$ cat src/rtl/segment_chase_pkg.sv
// Shared types and constants for the seven-segment chase decoder.
//   chase_state_e      : tracking FSM states
//   POS_TO_SEG         : figure-eight position (0..7) to segment index (0..6 = a..g)
//   seg_to_unique_pos  : inverse lookup for every segment except g, which has two positions
package segment_chase_pkg;

  localparam int unsigned NUM_SEGS = 7;
  localparam int unsigned SEG_W    = 3;
  localparam int unsigned POS_W    = 3;

  typedef enum logic [1:0] {
    ST_UNLOCKED = 2'd0,
    ST_ACQUIRE  = 2'd1,
    ST_LOCKED   = 2'd2
  } chase_state_e;

  localparam logic [SEG_W-1:0] SEG_A = 3'd0;
  localparam logic [SEG_W-1:0] SEG_B = 3'd1;
  localparam logic [SEG_W-1:0] SEG_C = 3'd2;
  localparam logic [SEG_W-1:0] SEG_D = 3'd3;
  localparam logic [SEG_W-1:0] SEG_E = 3'd4;
  localparam logic [SEG_W-1:0] SEG_F = 3'd5;
  localparam logic [SEG_W-1:0] SEG_G = 3'd6;

  // Element 0 is the rightmost entry: a, b, g, e, d, c, g, f
  localparam logic [7:0][SEG_W-1:0] POS_TO_SEG =
    {SEG_F, SEG_G, SEG_C, SEG_D, SEG_E, SEG_G, SEG_B, SEG_A};

  // Segment g maps to both 2 and 6; callers must not rely on its result
  function automatic logic [POS_W-1:0] seg_to_unique_pos(input logic [SEG_W-1:0] seg);
    logic [POS_W-1:0] pos;
    case (seg)
      SEG_A:   pos = 3'd0;
      SEG_B:   pos = 3'd1;
      SEG_E:   pos = 3'd3;
      SEG_D:   pos = 3'd4;
      SEG_C:   pos = 3'd5;
      SEG_F:   pos = 3'd7;
      default: pos = 3'd2;
    endcase
    return pos;
  endfunction

endpackage

$ cat src/rtl/seg_duty_meter.sv
// Per-segment duty meter: 2-flop synchroniser, polarity fix, on-count over one
// window and a registered "bright" flag (duty strictly above half the window).
//   clk, reset   : clock, synchronous active-high reset
//   i_seg        : raw segment line
//   i_win_start  : first cycle of a window (count restarts from this sample)
//   i_win_end    : last cycle of a window (final sample folded into o_bright)
//   o_bright     : registered, valid from the cycle after i_win_end
module seg_duty_meter
  import segment_chase_pkg::*;
#(
  parameter int unsigned WINDOW_WIDTH = 8,
  parameter bit          COMMON_ANODE = 1'b1
) (
  input  logic clk,
  input  logic reset,
  input  logic i_seg,
  input  logic i_win_start,
  input  logic i_win_end,
  output logic o_bright
);

  localparam int unsigned      CNT_W = WINDOW_WIDTH + 1;
  localparam logic [CNT_W-1:0] HALF  = CNT_W'(2 ** (WINDOW_WIDTH - 1));

  logic [1:0]       r_sync;
  logic [CNT_W-1:0] r_cnt;
  logic             w_on;
  logic [CNT_W-1:0] w_sum;

  assign w_on  = r_sync[1] ^ COMMON_ANODE;
  assign w_sum = r_cnt + CNT_W'(w_on);

  // Synchroniser resets to the idle (unlit) level so the first window is unbiased
  always_ff @(posedge clk) begin
    if (reset) begin
      r_sync   <= {2{COMMON_ANODE}};
      r_cnt    <= '0;
      o_bright <= 1'b0;
    end else begin
      r_sync <= {r_sync[0], i_seg};
      if (i_win_start) r_cnt <= CNT_W'(w_on);
      else             r_cnt <= w_sum;
      if (i_win_end)   o_bright <= (w_sum > HALF);
    end
  end

endmodule

$ cat src/rtl/segment_chase_decoder.sv
// Receive-side decoder for the seven-segment chase: finds the single fully-lit
// head segment per duty window and tracks it along the figure-eight sequence.
//   clk, reset   : clock, synchronous active-high reset
//   seg_in[6:0]  : raw segment lines a..g
//   position     : current chase position 0..7
//   direction    : 1 = incrementing, 0 = decrementing
//   locked       : high while in LOCKED
//   step_valid   : one-cycle pulse per confirmed step
//   seq_error    : one-cycle pulse on an out-of-sequence head while LOCKED
//   step_period  : cycles between the last two confirmed steps
// Build option SEGCHASE_PERIOD_EN: enables the step-period counter; otherwise
// step_period is tied to zero.
module segment_chase_decoder
  import segment_chase_pkg::*;
#(
  parameter int unsigned WINDOW_WIDTH    = 8,
  parameter bit          COMMON_ANODE    = 1'b1,
  parameter int unsigned PERIOD_WIDTH    = 24,
  parameter int unsigned TIMEOUT_WINDOWS = 16
) (
  input  logic                    clk,
  input  logic                    reset,
  input  logic [NUM_SEGS-1:0]     seg_in,
  output logic [POS_W-1:0]        position,
  output logic                    direction,
  output logic                    locked,
  output logic                    step_valid,
  output logic                    seq_error,
  output logic [PERIOD_WIDTH-1:0] step_period
);

  localparam int unsigned DARK_W = $clog2(TIMEOUT_WINDOWS + 1);

  logic [WINDOW_WIDTH-1:0] r_win_cnt;
  logic                    r_eval;
  logic [DARK_W-1:0]       r_dark;
  chase_state_e            r_state;

  logic                    w_win_start;
  logic                    w_win_end;
  logic [NUM_SEGS-1:0]     w_bright;
  logic [SEG_W-1:0]        w_bright_cnt;
  logic [SEG_W-1:0]        w_head;
  logic                    w_valid;
  logic                    w_dark;
  logic                    w_timeout;
  logic [POS_W-1:0]        w_pos_inc;
  logic [POS_W-1:0]        w_pos_dec;
  logic                    w_hold;
  logic                    w_fwd;
  logic                    w_bwd;
  logic                    w_step_evt;

  // Free-running window counter; r_eval marks the cycle the bright flags are fresh
  assign w_win_start = (r_win_cnt == '0);
  assign w_win_end   = &r_win_cnt;

  always_ff @(posedge clk) begin
    if (reset) begin
      r_win_cnt <= '0;
      r_eval    <= 1'b0;
    end else begin
      r_win_cnt <= r_win_cnt + WINDOW_WIDTH'(1);
      r_eval    <= w_win_end;
    end
  end

  for (genvar g = 0; g < NUM_SEGS; g++) begin : g_meter
    seg_duty_meter #(
      .WINDOW_WIDTH (WINDOW_WIDTH),
      .COMMON_ANODE (COMMON_ANODE)
    ) u_meter (
      .clk         (clk),
      .reset       (reset),
      .i_seg       (seg_in[g]),
      .i_win_start (w_win_start),
      .i_win_end   (w_win_end),
      .o_bright    (w_bright[g])
    );
  end

  // Head classification: count bright segments and remember the (last) bright index
  always_comb begin
    w_bright_cnt = '0;
    w_head       = '0;
    for (int i = 0; i < NUM_SEGS; i++) begin
      if (w_bright[i]) begin
        w_bright_cnt = w_bright_cnt + SEG_W'(1);
        w_head       = SEG_W'(i);
      end
    end
  end

  assign w_valid   = r_eval && (w_bright_cnt == SEG_W'(1));
  assign w_dark    = r_eval && (w_bright_cnt == '0);
  assign w_timeout = w_dark && (r_dark == DARK_W'(TIMEOUT_WINDOWS - 1));

  // Neighbour matching against the table also resolves segment g by predecessor
  assign w_pos_inc  = position + POS_W'(1);
  assign w_pos_dec  = position - POS_W'(1);
  assign w_hold     = (w_head == POS_TO_SEG[position]);
  assign w_fwd      = (w_head == POS_TO_SEG[w_pos_inc]);
  assign w_bwd      = (w_head == POS_TO_SEG[w_pos_dec]);
  assign w_step_evt = w_valid && (r_state == ST_LOCKED) && !w_hold &&
                      (direction ? w_fwd : w_bwd);

  // Tracking FSM; two-bright (transition) windows fall through and hold everything
  always_ff @(posedge clk) begin
    if (reset) begin
      r_state    <= ST_UNLOCKED;
      r_dark     <= '0;
      position   <= '0;
      direction  <= 1'b0;
      locked     <= 1'b0;
      step_valid <= 1'b0;
      seq_error  <= 1'b0;
    end else begin
      step_valid <= 1'b0;
      seq_error  <= 1'b0;
      if (w_dark) begin
        if (w_timeout) begin
          r_dark  <= '0;
          r_state <= ST_UNLOCKED;
          locked  <= 1'b0;
        end else begin
          r_dark <= r_dark + DARK_W'(1);
        end
      end else if (w_valid) begin
        r_dark <= '0;
        case (r_state)
          ST_UNLOCKED: begin
            if (w_head != SEG_G) begin
              position <= seg_to_unique_pos(w_head);
              r_state  <= ST_ACQUIRE;
            end
          end
          ST_ACQUIRE: begin
            if (!w_hold) begin
              if (w_fwd) begin
                position  <= w_pos_inc;
                direction <= 1'b1;
                r_state   <= ST_LOCKED;
                locked    <= 1'b1;
              end else if (w_bwd) begin
                position  <= w_pos_dec;
                direction <= 1'b0;
                r_state   <= ST_LOCKED;
                locked    <= 1'b1;
              end else begin
                r_state <= ST_UNLOCKED;
              end
            end
          end
          ST_LOCKED: begin
            if (!w_hold) begin
              if (w_step_evt) begin
                position   <= direction ? w_pos_inc : w_pos_dec;
                step_valid <= 1'b1;
              end else begin
                seq_error <= 1'b1;
                r_state   <= ST_UNLOCKED;
                locked    <= 1'b0;
              end
            end
          end
          default: begin
            r_state <= ST_UNLOCKED;
            locked  <= 1'b0;
          end
        endcase
      end
    end
  end

`ifdef SEGCHASE_PERIOD_EN
  logic [PERIOD_WIDTH-1:0] r_per_cnt;
  logic [PERIOD_WIDTH-1:0] w_per_inc;
  logic                    w_lock_evt;

  assign w_lock_evt = w_valid && (r_state == ST_ACQUIRE) && !w_hold && (w_fwd || w_bwd);
  assign w_per_inc  = (&r_per_cnt) ? r_per_cnt : r_per_cnt + PERIOD_WIDTH'(1);

  // Lock restarts the measurement without latching; each step latches and restarts
  always_ff @(posedge clk) begin
    if (reset) begin
      r_per_cnt   <= '0;
      step_period <= '0;
    end else if (w_step_evt) begin
      step_period <= w_per_inc;
      r_per_cnt   <= '0;
    end else if (w_lock_evt) begin
      r_per_cnt <= '0;
    end else begin
      r_per_cnt <= w_per_inc;
    end
  end
`else
  assign step_period = '0;
`endif

endmodule

$ cat config.mk
export PLATFORM = ihp-sg13g2
export DESIGN_NAME = segment_chase_decoder
export DESIGN_NICKNAME = d
export VERILOG_FILES = /design/src/rtl/segment_chase_pkg.sv /design/src/rtl/seg_duty_meter.sv /design/src/rtl/segment_chase_decoder.sv
export SDC_FILE = /design/constraint.sdc
export NUM_CORES = 1
export LEC_CHECK = 0
export CAP_MARGIN = 20
export CELL_PAD_IN_SITES_DETAIL_PLACEMENT = 1
export CELL_PAD_IN_SITES_GLOBAL_PLACEMENT = 2
export CORE_UTILIZATION = 39
export CTS_CLUSTER_SIZE = 6
export DETAILED_ROUTE_END_ITERATION = 12
export DONT_BUFFER_PORTS = 1
export PLACE_DENSITY = 0.75
export SETUP_SLACK_MARGIN = 0.4
export SLEW_MARGIN = 5
export SYNTH_ARGS = -nofsm -noshare
export SYNTH_HDL_FRONTEND = slang
export SYNTH_HIERARCHICAL = 1
export SYNTH_SLANG_ARGS = --single-unit
$ cat constraint.sdc
create_clock -name clk -period 1.7 [get_ports clk]
set_input_delay 0.255 -clock clk [delete_from_list [all_inputs] [get_ports clk]]
set_output_delay 0.255 -clock clk [all_outputs]
set_load 0.02 [all_outputs]
## After elaboration in Yosys (flattened, before gate mapping)

Memories as Yosys holds them, arrays and structs flattened. A register that Yosys moved wholly into a read port is not among the register bits.
Index checks and enable logic that the tools add are counted.
W data, S select, Z words.

- Register bits after elaboration: 107
- ROM bits: 72
- Input port bits: 9
- Output and inout bits: 31
- Memories kept: 3

- $add $sub $neg: 17
- Order comparisons: 10
- Equality and inequality tests: 25
- Muxes and demuxes: 61
- Bitwise logic cells: 11
- Reduce and logical (&&, ||, !) cells: 21

Memories:

| memory | depth | bits a word | rd ports | clocked after Yosys merged registers in | wr ports | RTL line | text |
|---|---|---|---|---|---|---|---|
| (no name shown) | 8 | 3 | 1 | 0 | 0 | segment_chase_decoder.sv:103 | `assign w_bwd = (w_head == POS_TO_SEG[w_pos_dec]);` |
| (no name shown) | 8 | 3 | 1 | 0 | 0 | segment_chase_decoder.sv:102 | `assign w_fwd = (w_head == POS_TO_SEG[w_pos_inc]);` |
| (no name shown) | 8 | 3 | 1 | 1 | 0 | segment_chase_decoder.sv:101 | `assign w_hold = (w_head == POS_TO_SEG[position]);` |

Operators by type and width:

| cell | count |
|---|---|
| $mux W3 | 23 |
| $add A9 B1 Y9 | 7 |
| $gt A9 B8 Y1 const B | 7 |
| $mux W1 | 22 |
| $add A3 B1 Y3 const B | 7 |
| $mux W2 | 9 |
| $ne A3 B3 Y1 const B | 6 |
| $pmux W3 S6 | 1 |
| $reduce_and A8 Y1 | 2 |
| $mux W5 | 3 |
| $lt A3 B4 Y1 const B | 3 |
| $not A1 Y1 | 11 |
| $ne A2 B2 Y1 const B | 5 |
| $eq A3 B3 Y1 | 3 |
| $pmux W3 S3 | 1 |
| $add A8 B1 Y8 const B | 1 |
| $logic_not A8 Y1 | 1 |
| $reduce_and A7 Y1 | 1 |
| $eq A3 B1 Y1 const B | 2 |
| $eq A3 B2 Y1 const B | 2 |
| $eq A3 B3 Y1 const B | 2 |
| $logic_and A1 B1 Y1 | 6 |
| $logic_not A3 Y1 | 2 |
| $pmux W2 S3 | 1 |
| other kinds (16) | 17 |

## Logic depth before layout (Yosys ltp)

Gate-level depths: netlist of run 1.

- Word-level depth: 23
- Mapped depth: 11
- Gate-level depth less buffers: 9

## Cells and area by module

Netlist of run 1, hierarchy kept.

By module, submodules not included:

| module | times used | cells an instance | area an instance (µm²) | seq. area each (µm²) |
|---|---|---|---|---|
| seg_duty_meter | 7 | 58 | 1,063.2 | 587.9 |
| segment_chase_decoder | 1 | 307 | 4,051.4 | 1,273.7 |

## Least setup slack after synthesis of run 1

OpenSTA, ideal clock, no wires.

- Kind: reg-to-reg
- Start: reg position[2]
- End: reg with a tool-made name
- Setup time: 138 ps
- Arrival time: 1,588 ps
- Setup slack: -26 ps
- Stages on the path, launching flop included: 12
- Path buffers: 2
- Period minus slack after synthesis: 1,726 ps
- Cell sequence: dfrbpq_1 buf_1 nand2b_1 mux4_1 nor2_1 o21ai_1 a221oi_1 a22oi_1 buf_4 nand3b_1 nand3b_1 a221oi_1

RTL lines:

| element | RTL line | text |
|---|---|---|
| start, declared | segment_chase_decoder.sv:24 | `output logic [POS_W-1:0] position,` |
| start signal, assigned | segment_chase_decoder.sv:133 | `position <= seg_to_unique_pos(w_head);` |
| start signal, assigned | segment_chase_decoder.sv:140 | `position <= w_pos_inc;` |
| start signal, assigned | segment_chase_decoder.sv:145 | `position <= w_pos_dec;` |

==> impl_metrics.ini, run 1 <==
[synth]
syn_area_per_cell_um2 = 16.1
yosysUniqueCellTypes = 36
yosys_most_used_dff = dfrbpq_1
syn_area_mm2 = 0.0115
seq_area_frac_synth_pct = 46.9
yosys_warnings = 10
synthCells = 713
synth_seq_cells = 110

[worst_hold_path]
hp-start = reset
holdPathEnd = g_meter[5].u_meter/r_cnt[0]
holdCritPathClass = primary input to flip-flop
min_path_cells = 1

[die]
dieArea_mm2 = 0.0427
tapCellCount = 0
ios = 40
row_count = 45
chipHeight_um = 207
coreArea_mm2 = 0.0291
die_width_um = 207
start_util_pct = 39.4

[layout]
syn2layout_area_growth_pct = 24.6
n_antenna_cell = 0
final_net_count = 950
drive_above_1_share_pct = 12.4
final_cells = 954

[drt]
via_count = 5076
ant_nets = 0
wl_per_cell_um = 21.8
drtIter0Drc = 301
via_per_inst = 5.32
firstDrtPassIters = 4
drc = 0
wl_mm = 20.8

[clock_network]
htreeDepth = 4
clkSinkCount = 110
numCtsBuffers = 17
clk_pin_slew_ns = 0.03
cts_tree = done
clock_path_buffers = 2
cts_root_buf = buf_8
clk_latency_ns = 0.31

[setup_path]
path_cells = buf_8 -> or2_2 -> buf_1 -> nor2_2 -> a221oi_1 -> buf_2 -> nor3_2 -> nor4_2 -> a22oi_1 -> nand3b_1 -> nand3b_1 -> a221oi_1
max_stage_delay_ns = 0.24
timing.rr.start = g_meter[4].u_meter/o_bright
end_kind = flip-flop
crit_path_top_delay_cell = dfrbpq_2
crit_required_ns = 1.86
worstPathArrival_ns = 2.10
critPathLaunchType = flip-flop
cp_top_family = simple AND/OR/NAND/NOR gates
worstRegToRegCells = 12
criticalPathCategory = flip-flop to flip-flop
crit_fanout = 6
r2r_slack_ns = -0.24
cp.buffers_inverters = 3

[timing]
setup_viol = 9
min_period_ns = 1.94
hold_viol = 0
fanout_violations = 1
fin_ws_ns = -0.237
skew_ns = 0.0133
final_max_slew_viol_count = 0
fmax_mhz = 516
relSlewSlack_pct = 87.0
final.period_utilization_pct = 114
worst_pin_slew_ns = 0.326
rsz0062_at_grt = true

[global_route]
grt_overflow_total = 0
grt_pass1_wl_mm = 33.1
first_global_vias = 5335
grt_antenna_before_repair = 0
grt.total_usage_pct = 6.59
grt_max_degree = 56

[flow_run]
maxCapViolations = 0

[place]
io_buffers = 0
hpwl_mm = 15.1
dp_cells = 868
gp_congestion = 0.469

[power_and_ir_drop]
p_per_area_mw_per_mm2 = 415
ir_drop_uv = 6420
total_power_mw = 5.95
p_leak_nw = 910

[run_status]
status = finished with violations
violations = fanout limit, setup timing
[where the power goes]
part / switching, mW / internal [mW]
combinational: 0.111 / 0.0589
sequential: 0.0120 / 3.51
clock: 0.762 / 1.50
[final cells by class]
type,count,area [um2]
fill,1994,14800
clock buffer,30,844
multi-input combinational,495,5490
tie,134,973
inverter,46,256
timing repair buffer,137,1340
sequential,110,5410
clock inverter,2,10.9
[stage by stage]
| stage | TNS, ns | setup WS (ns) | utilization, % | hold WS [ns] | instance area, um2 |
|---|---|---|---|---|---|
| floorplan | -0.0169 | -0.0169 | - | 0.257 | 12500 |
| global placement | -0.0766 | -0.0422 | 43.4 | 0.268 | 12700 |
| detailed placement | -0.650 | -0.171 | 43.4 | 0.272 | 12700 |
| CTS | -0.137 | -0.0749 | 47.5 | 0.0148 | 13900 |
| global route | -1.81 | -0.275 | 49.1 | 0.00657 | 14300 |
| finish | -1.06 | -0.237 | 49.1 | 0.0147 | 14300 |
[timing repair]
item,4_1_cts,5_1_grt
hold endpoints to repair,0,4
resized for setup,25,45
setup buffers,31,20
setup endpoints to repair,37,34
hold buffers,0,3
pin swaps,23,41
[synthesized netlist by cell type, drive strengths merged, types with 19 or more instances]
master / number / area share [%]
dfrbpq: 110 / 47
nor2: 107 / 6.9
xnor2: 79 / 10
buf: 53 / 4.1
inv: 46 / 2.2
nor3: 35 / 2.8
nand2b: 32 / 2.6
nor4: 30 / 3.6
or2: 30 / 2.4
nand2: 27 / 1.7
o21ai: 21 / 1.7
a221oi: 19 / 2.4
[worst reg2reg max path: stages (launching register included)]
cell and delay [ns]:
dfrbpq_2 0.24, buf_8 0.10, or2_2 0.12, buf_1 0.10
nor2_2 0.04, a221oi_1 0.16, buf_2 0.13, nor3_2 0.05
nor4_2 0.12, a22oi_1 0.18, nand3b_1 0.22, nand3b_1 0.17
a221oi_1 0.16
[placed cells by master (no fill, tap or decap), drive strengths merged]
cell           n
xor2           8
nor3          35
a21oi         14
nand2b        32
and3           3
tiehi        110
nand3b        10
o21ai         21
nor2         107
or4           10
nand3          8
buf          164
inv           48
mux2          13
or3            3
dlygate4sd3    3
mux4           1
nand4         11
a221oi        19
nand2         27
nor2b         10
xnor2         79
a21o           9
nor4          30
a22oi          4
or2           30
and2          10
dfrbpq       110
tielo         24
and4           1
[state kept, by name, indices dropped and copies added (netlist names), named ones only]
| signal | count |
|---|---|
| step_valid | 1 |
| direction | 1 |
| r_win_cnt | 8 |
| position | 3 |
| g_meter.u_meter/o_bright | 7 |
| locked | 1 |
| g_meter.u_meter/r_cnt | 63 |
| g_meter.u_meter/r_sync | 14 |
| r_state | 2 |
| seq_error | 1 |
| r_eval | 1 |
| r_dark | 5 |
[kinds of logic (layout without fill, tap and decap cells)]
kind of cell | Yosys count | after routing | share of synthesized area [%]
compound gates | 67 | 67 | 6.53
xor+xnor | 87 | 87 | 11.0
buf+inv | 99 | 215 | 6.31
flops | 110 | 110 | 46.9
mux | 14 | 14 | 2.38
other cells | 9 | 134 | 0.568
simple gates | 327 | 327 | 26.3
[layer usage]
layer   routed length [um]  part of all wire (%)  global-route usage [%]
Metal5                   1                0.0048                       0
Metal3                8350                    40                    9.70
Metal2               12200                    58                    17.4
Metal4                 328                   1.6                  0.0833
[worst max path at each step]
stage / from / to / cells past startpoint
6_report: g_meter[4].u_meter/o_bright / flip-flop / 12
5_1_grt: g_meter[3].u_meter/o_bright / flip-flop / 11
4_1_cts: g_meter[4].u_meter/o_bright / flip-flop / 11
3_5_place_dp: g_meter[5].u_meter/o_bright / flip-flop / 11
3_3_place_gp: g_meter[4].u_meter/o_bright / flip-flop / 11
2_1_floorplan: g_meter[4].u_meter/o_bright / flip-flop / 10
Note: power is estimated with default switching activity, not from simulation.
==> inputs of run 2 (changes only) <==
--- a/config.mk
+++ b/config.mk
@@ -13,9 +13,11 @@
 export DETAILED_ROUTE_END_ITERATION = 12
 export DONT_BUFFER_PORTS = 1
 export PLACE_DENSITY = 0.75
+export RECOVER_POWER = 50
 export SETUP_SLACK_MARGIN = 0.4
 export SLEW_MARGIN = 5
 export SYNTH_ARGS = -nofsm -noshare
 export SYNTH_HDL_FRONTEND = slang
 export SYNTH_HIERARCHICAL = 1
 export SYNTH_SLANG_ARGS = --single-unit
+export TNS_END_PERCENT = 30
==> run 2 against run 1 <==
The flow still finishes with violations (fanout limit, setup timing). Worst hold slack better by 0.0043 ns. Routed wire length down 2.1%. Final cell count up 0.10%. Power down 0.23%. Final area down 1.3%. First-iteration DRC count down 24%. Maximum frequency up 6.5%. Core utilization down 0.63 points. Sequential cell count unchanged. Critical path depth up 1. Largest cell class unchanged.
==> impl_metrics.ini, run 2 (synthesis results as in run 1) <==
[run_status]
status = finished with violations
violations = fanout limit, setup timing

[timing]
fin_ws_ns = -0.119
rsz0062_at_grt = true
worst_pin_slew_ns = 0.319
skew_ns = 0.00548
min_period_ns = 1.82
setup_viol = 10
final_max_slew_viol_count = 0
hold_viol = 0
whs_ns = 0.0190
fanout_violations = 1
relSlewSlack_pct = 87.3
final.period_utilization_pct = 107
fmax_mhz = 550

[clock_network]
clk_latency_ns = 0.30
htreeDepth = 4
cts_root_buf = buf_8
clock_path_buffers = 2
numCtsBuffers = 17
cts_tree = done
clkSinkCount = 110
clk_pin_slew_ns = 0.03

[layout]
largestRegisters = g_meter.u_meter/r_cnt (63), g_meter.u_meter/r_sync (14), r_win_cnt (8)
finalInstanceArea_mm2 = 0.0141
multiInputGateArea_mm2 = 0.00542
final_net_count = 951
final_core_util_pct = 48.5
layout_commonest_cell = buf_1
drive_above_1_share_pct = 9.11
seq_area_mm2 = 0.00541
final_cell_mix = buf_1 (120), tiehi (110), dfrbpq_1 (101)
syn2layout_area_growth_pct = 23.0
nFillCells = 2032
largest_register_ff_count = 63
n_antenna_cell = 0
largest_register = g_meter.u_meter/r_cnt

[global_route]
grt_overflow_total = 0
grt_max_degree = 56
grt_antenna_before_repair = 0
grt_pass1_wl_mm = 33.2
first_global_vias = 5472
grt.total_usage_pct = 6.54

[place]
gp_congestion = 0.470
post_dp_cell_area_mm2 = 0.0127
io_buffers = 0
hpwl_mm = 14.9

[worst_hold_path]
hp-start = reset
holdCritPathClass = primary input to flip-flop
min_path_cells = 1
holdPathEnd = g_meter[0].u_meter/r_cnt[0]

[power_and_ir_drop]
pwr-share-clk_pct = 38.1
internal_power_mw = 5.05
switching_share_pct = 14.8
ir_drop_uv = 11800
p_leak_nw = 910
pwr-share-comb_pct = 2.7
seqPwrFrac_pct = 59.3
switchingPower_mw = 0.881
p_per_area_mw_per_mm2 = 420

[setup_path]
criticalPathCategory = flip-flop to flip-flop
crit_fanout = 7
end_kind = flip-flop
worstRegToRegCells = 13
critPathLaunchType = flip-flop
worstPathArrival_ns = 2.01
timing.rr.start = g_meter[2].u_meter/o_bright
crit_required_ns = 1.89
r2r_slack_ns = -0.12

[die]
die_width_um = 207
coreArea_mm2 = 0.0291
start_util_pct = 39.4
ios = 40
row_count = 45
dieArea_mm2 = 0.0427
tapCellCount = 0
chipHeight_um = 207

[drt]
wl_mm = 20.4
via_count = 5112
ant_nets = 0
firstDrtPassIters = 4
drc = 0
via_per_inst = 5.35
drtIter0Drc = 230
wl_per_cell_um = 21.4

[flow_run]
maxCapViolations = 0
run 2: metal layers:
metal   vias up  routed length, um  share of wire [%]  GRT usage [%]
Metal1     2789                  -                  -              -
Metal2     2280              11800                 58           17.1
Metal3       43               8390                 41           9.77
Metal4        0                220                1.1         0.0312
Metal5        -                  0                  0              0
run 2: critical path, stage by stage (launching register included):
cell	delay (ns)
dfrbpq_2	0.22
buf_8	0.09
xnor2_1	0.08
xnor2_1	0.12
xor2_1	0.16
buf_1	0.10
mux2_1	0.17
nor3_1	0.13
a22oi_1	0.12
buf_2	0.14
buf_1	0.09
o21ai_1	0.10
nand2b_1	0.09
a21o_1	0.11
run 2: repair_timing:
item                                    in CTS  in global routing
endpoints found under the setup margin      24                 53
endpoints found under the hold margin        0                  2
setup buffers                               23                 21
pin swaps                                   30                 24
gates resized for setup                     24                 27
hold buffers                                 0                  1
cloned                                       0                  0
run 2: worst max-delay path by stage:
stage	start	endpoint	slack [ns]
4_1_cts	g_meter[3].u_meter/o_bright	flip-flop	-0.07
5_1_grt	g_meter[2].u_meter/o_bright	locked	-0.28
3_5_place_dp	g_meter[2].u_meter/o_bright	flip-flop	-0.14
2_1_floorplan	g_meter[4].u_meter/o_bright	flip-flop	-0.02
6_report	g_meter[2].u_meter/o_bright	flip-flop	-0.12
3_3_place_gp	g_meter[2].u_meter/o_bright	flip-flop	-0.07
run 2: power by group through the flow:
stage | combinational, mW | sequential, mW | clock (mW)
floorplan | 0.140 | 3.55 | 0
global placement | 0.145 | 3.55 | 0
detailed placement | 0.146 | 3.55 | 0
CTS | 0.147 | 3.52 | 2.33
global route | 0.180 | 3.52 | 2.42
finish | 0.158 | 3.52 | 2.26
run 2: final cells by class:
cell class | count | share of cell area [%]
multi-input combinational | 495 | 38.3
sequential | 110 | 38.2
timing repair buffer | 138 | 8.75
tie | 134 | 6.88
clock buffer | 30 | 5.97
inverter | 46 | 1.80
clock inverter | 2 | 0.0770
run 2: stage by stage:
stage                     power [mW]  cells  TNS, ns  worst slack [ns]
after floorplan                 3.69    838  -0.0170           -0.0170
after global placement          3.69    878   -0.115           -0.0685
after detailed placement        3.70    878   -0.470            -0.140
after CTS                       5.99    933   -0.206           -0.0685
after global routing            6.12    955    -2.15            -0.276
final                           5.94    955   -0.578            -0.119
==> inputs of run 3 (changes only) <==
--- a/config.mk
+++ b/config.mk
@@ -8,8 +8,8 @@
 export CAP_MARGIN = 20
 export CELL_PAD_IN_SITES_DETAIL_PLACEMENT = 1
 export CELL_PAD_IN_SITES_GLOBAL_PLACEMENT = 2
+export CORE_MARGIN = 20
 export CORE_UTILIZATION = 39
-export CTS_CLUSTER_SIZE = 6
 export DETAILED_ROUTE_END_ITERATION = 12
 export DONT_BUFFER_PORTS = 1
 export PLACE_DENSITY = 0.75
==> run 3 against run 2 <==
The run still ends with fanout limit, setup timing unresolved. Global-route usage fell by 0.24 points. Power hardly changed. Critical path depth grew 3. Routed wire length increased by 3.7%. Sequential share of layout area grew 0.12 points. Core utilization rose by 0.94 points. Count of clock-buffer cells in the layout down 2. Clock power about the same. Clock skew is 0.012 ns higher. Sequential cell count unchanged.
==> impl_metrics.ini, run 3 (synthesis results as in run 1) <==
[run_status]
status = finished with violations
violations = fanout limit, setup timing

[clock_network]
cts_root_buf = buf_8
clk_pin_slew_ns = 0.03
clkSinkCount = 110
cts_tree = done
numCtsBuffers = 17
htreeDepth = 4
clock_path_buffers = 2
clk_latency_ns = 0.31

[place]
io_buffers = 0
post_dp_cell_area_mm2 = 0.0126
place_ws_ns = -0.169
gp_congestion = 0.525
hpwl_mm = 15.0

[power_and_ir_drop]
p_per_area_mw_per_mm2 = 421
p_leak_nw = 875
ir_drop_uv = 6710
total_power_mw = 5.93

[layout]
nFillCells = 1984
n_antenna_cell = 0
layout_commonest_cell = tiehi
final_core_util_pct = 49.4
largest_register = g_meter.u_meter/r_cnt
final_net_count = 940
syn2layout_area_growth_pct = 22.6
drive_above_1_share_pct = 10.3
finalInstanceArea_mm2 = 0.0141
largest_register_ff_count = 63
largestRegisters = g_meter.u_meter/r_cnt (63), g_meter.u_meter/r_sync (14), r_win_cnt (8)
final_cell_mix = tiehi (110), dfrbpq_1 (102), buf_1 (100)

[die]
row_count = 44
die_width_um = 212
coreArea_mm2 = 0.0285
dieArea_mm2 = 0.0448
tapCellCount = 0
chipHeight_um = 212
start_util_pct = 40.3
ios = 40

[drt]
wl_metal2_mm = 11.8
via_per_inst = 5.44
wl_mm = 21.2
route.metal3.wl_mm = 8.72
dr_wl_metal4_um = 630
drc = 0
via_count = 5121
top_layer = Metal4
ant_nets = 0
wl_per_cell_um = 22.5
drtIter0Drc = 238
firstDrtPassIters = 4

[timing]
setup_viol = 11
fmax_mhz = 532
tns_ns = -1.03
skew_ns = 0.0177
worst_pin_slew_ns = 0.333
relSlewSlack_pct = 86.7
fanout_violations = 1
rsz0062_at_grt = true
fin_ws_ns = -0.180
final_max_slew_viol_count = 0
hold_viol = 0
min_period_ns = 1.88
final.period_utilization_pct = 111

[worst_hold_path]
holdCritPathClass = primary input to flip-flop

[global_route]
grt_overflow_total = 0
grt_max_degree = 56
grt.total_usage_pct = 6.30
first_global_vias = 5344
grt_antenna_before_repair = 0
grt_pass1_wl_mm = 33.5

[setup_path]
end_kind = flip-flop
crit_required_ns = 1.88
crit_path_top_delay_cell = dfrbpq_2
worstPathArrival_ns = 2.06
cp_top_family = buffers and inverters
path_cells = nand2b_2 -> a221oi_1 -> buf_2 -> xor2_1 -> o21ai_1 -> buf_1 -> buf_1 -> buf_2 -> buf_1 -> buf_1 -> buf_1 -> buf_1 -> buf_1 -> buf_1 -> buf_1 -> nor4_2
cp.buffers_inverters = 11
cpMostUsedCell = buf_1
max_stage_delay_ns = 0.20
critPathLaunchType = flip-flop
crit_fanout = 4
criticalPathCategory = flip-flop to flip-flop

[flow_run]
maxCapViolations = 0
## run 3: cell types whose count changed in the layout (fill, tap and decap cells not counted), moves of 2 or more
cell / change
and2_1: -2
and2_2: +2
buf_1: -20
buf_2: +6
dlygate4sd3_1: +2
or2_1: -2
or2_2: +2
## run 3: cell type report
| class | instances | area [um2] | share of cell area (%) |
|---|---|---|---|
| tie cells | 134 | 973 | 6.90 |
| flip-flops and latches | 110 | 5400 | 38.3 |
| inverters | 46 | 252 | 1.79 |
| repair buffers | 127 | 1180 | 8.37 |
| clock buffers | 28 | 829 | 5.88 |
| multi-input cells | 495 | 5450 | 38.6 |
| clock inverters | 2 | 10.9 | 0.0773 |
## run 3: path summary, 6_finish.rpt
kind,start,endpoint,slack [ns],depth (start not counted)
setup / recovery,g_meter[2].u_meter/o_bright,seq_error,-0.18,16
hold / removal,reset,r_win_cnt[0],0.01,1
setup reg to reg,g_meter[2].u_meter/o_bright,seq_error,-0.18,16
hold reg to reg,g_meter[2].u_meter/r_sync[0],g_meter[2].u_meter/r_sync[1],0.28,1
## run 3: layer usage
layer   track usage, %  vias to the layer above
Metal1               -                     2772
Metal2            16.5                     2257
Metal3            9.38                       92
Metal4           0.139                        0
Metal5               0                        -
## run 3: stage by stage
step | instances | hold slack (ns)
detailed placement | 866 | 0.274
global route | 942 | 0.00386
CTS | 915 | 0.00224
floorplan | 838 | 0.257
global placement | 866 | 0.267
finish | 942 | 0.0145
## run 3: worst register-to-register path, delay by kind of cell, from the launching register on
family                    cells  stage delay, ns
buffers and inverters        11            0.87
AOI/OAI and AO/OA             2            0.29
and+or+nand+nor               2            0.25
DFF                           1            0.20
xor gates and xnor gates      1            0.13
## run 3: where the power goes
group	total, mW	internal, mW	switching [mW]
logic	0.167	0.0535	0.114
registers	3.52	3.50	0.0128
clock network	2.25	1.49	0.760
total	5.93	5.05	0.886
## run 3: timing repair
action / 4_1_cts / 5_1_grt
hold buffers: 0 / 3
setup endpoints to repair: 24 / 57
pin swaps: 37 / 35
hold endpoints to repair: 0 / 8
resized for setup: 35 / 28
setup buffers: 19 / 24
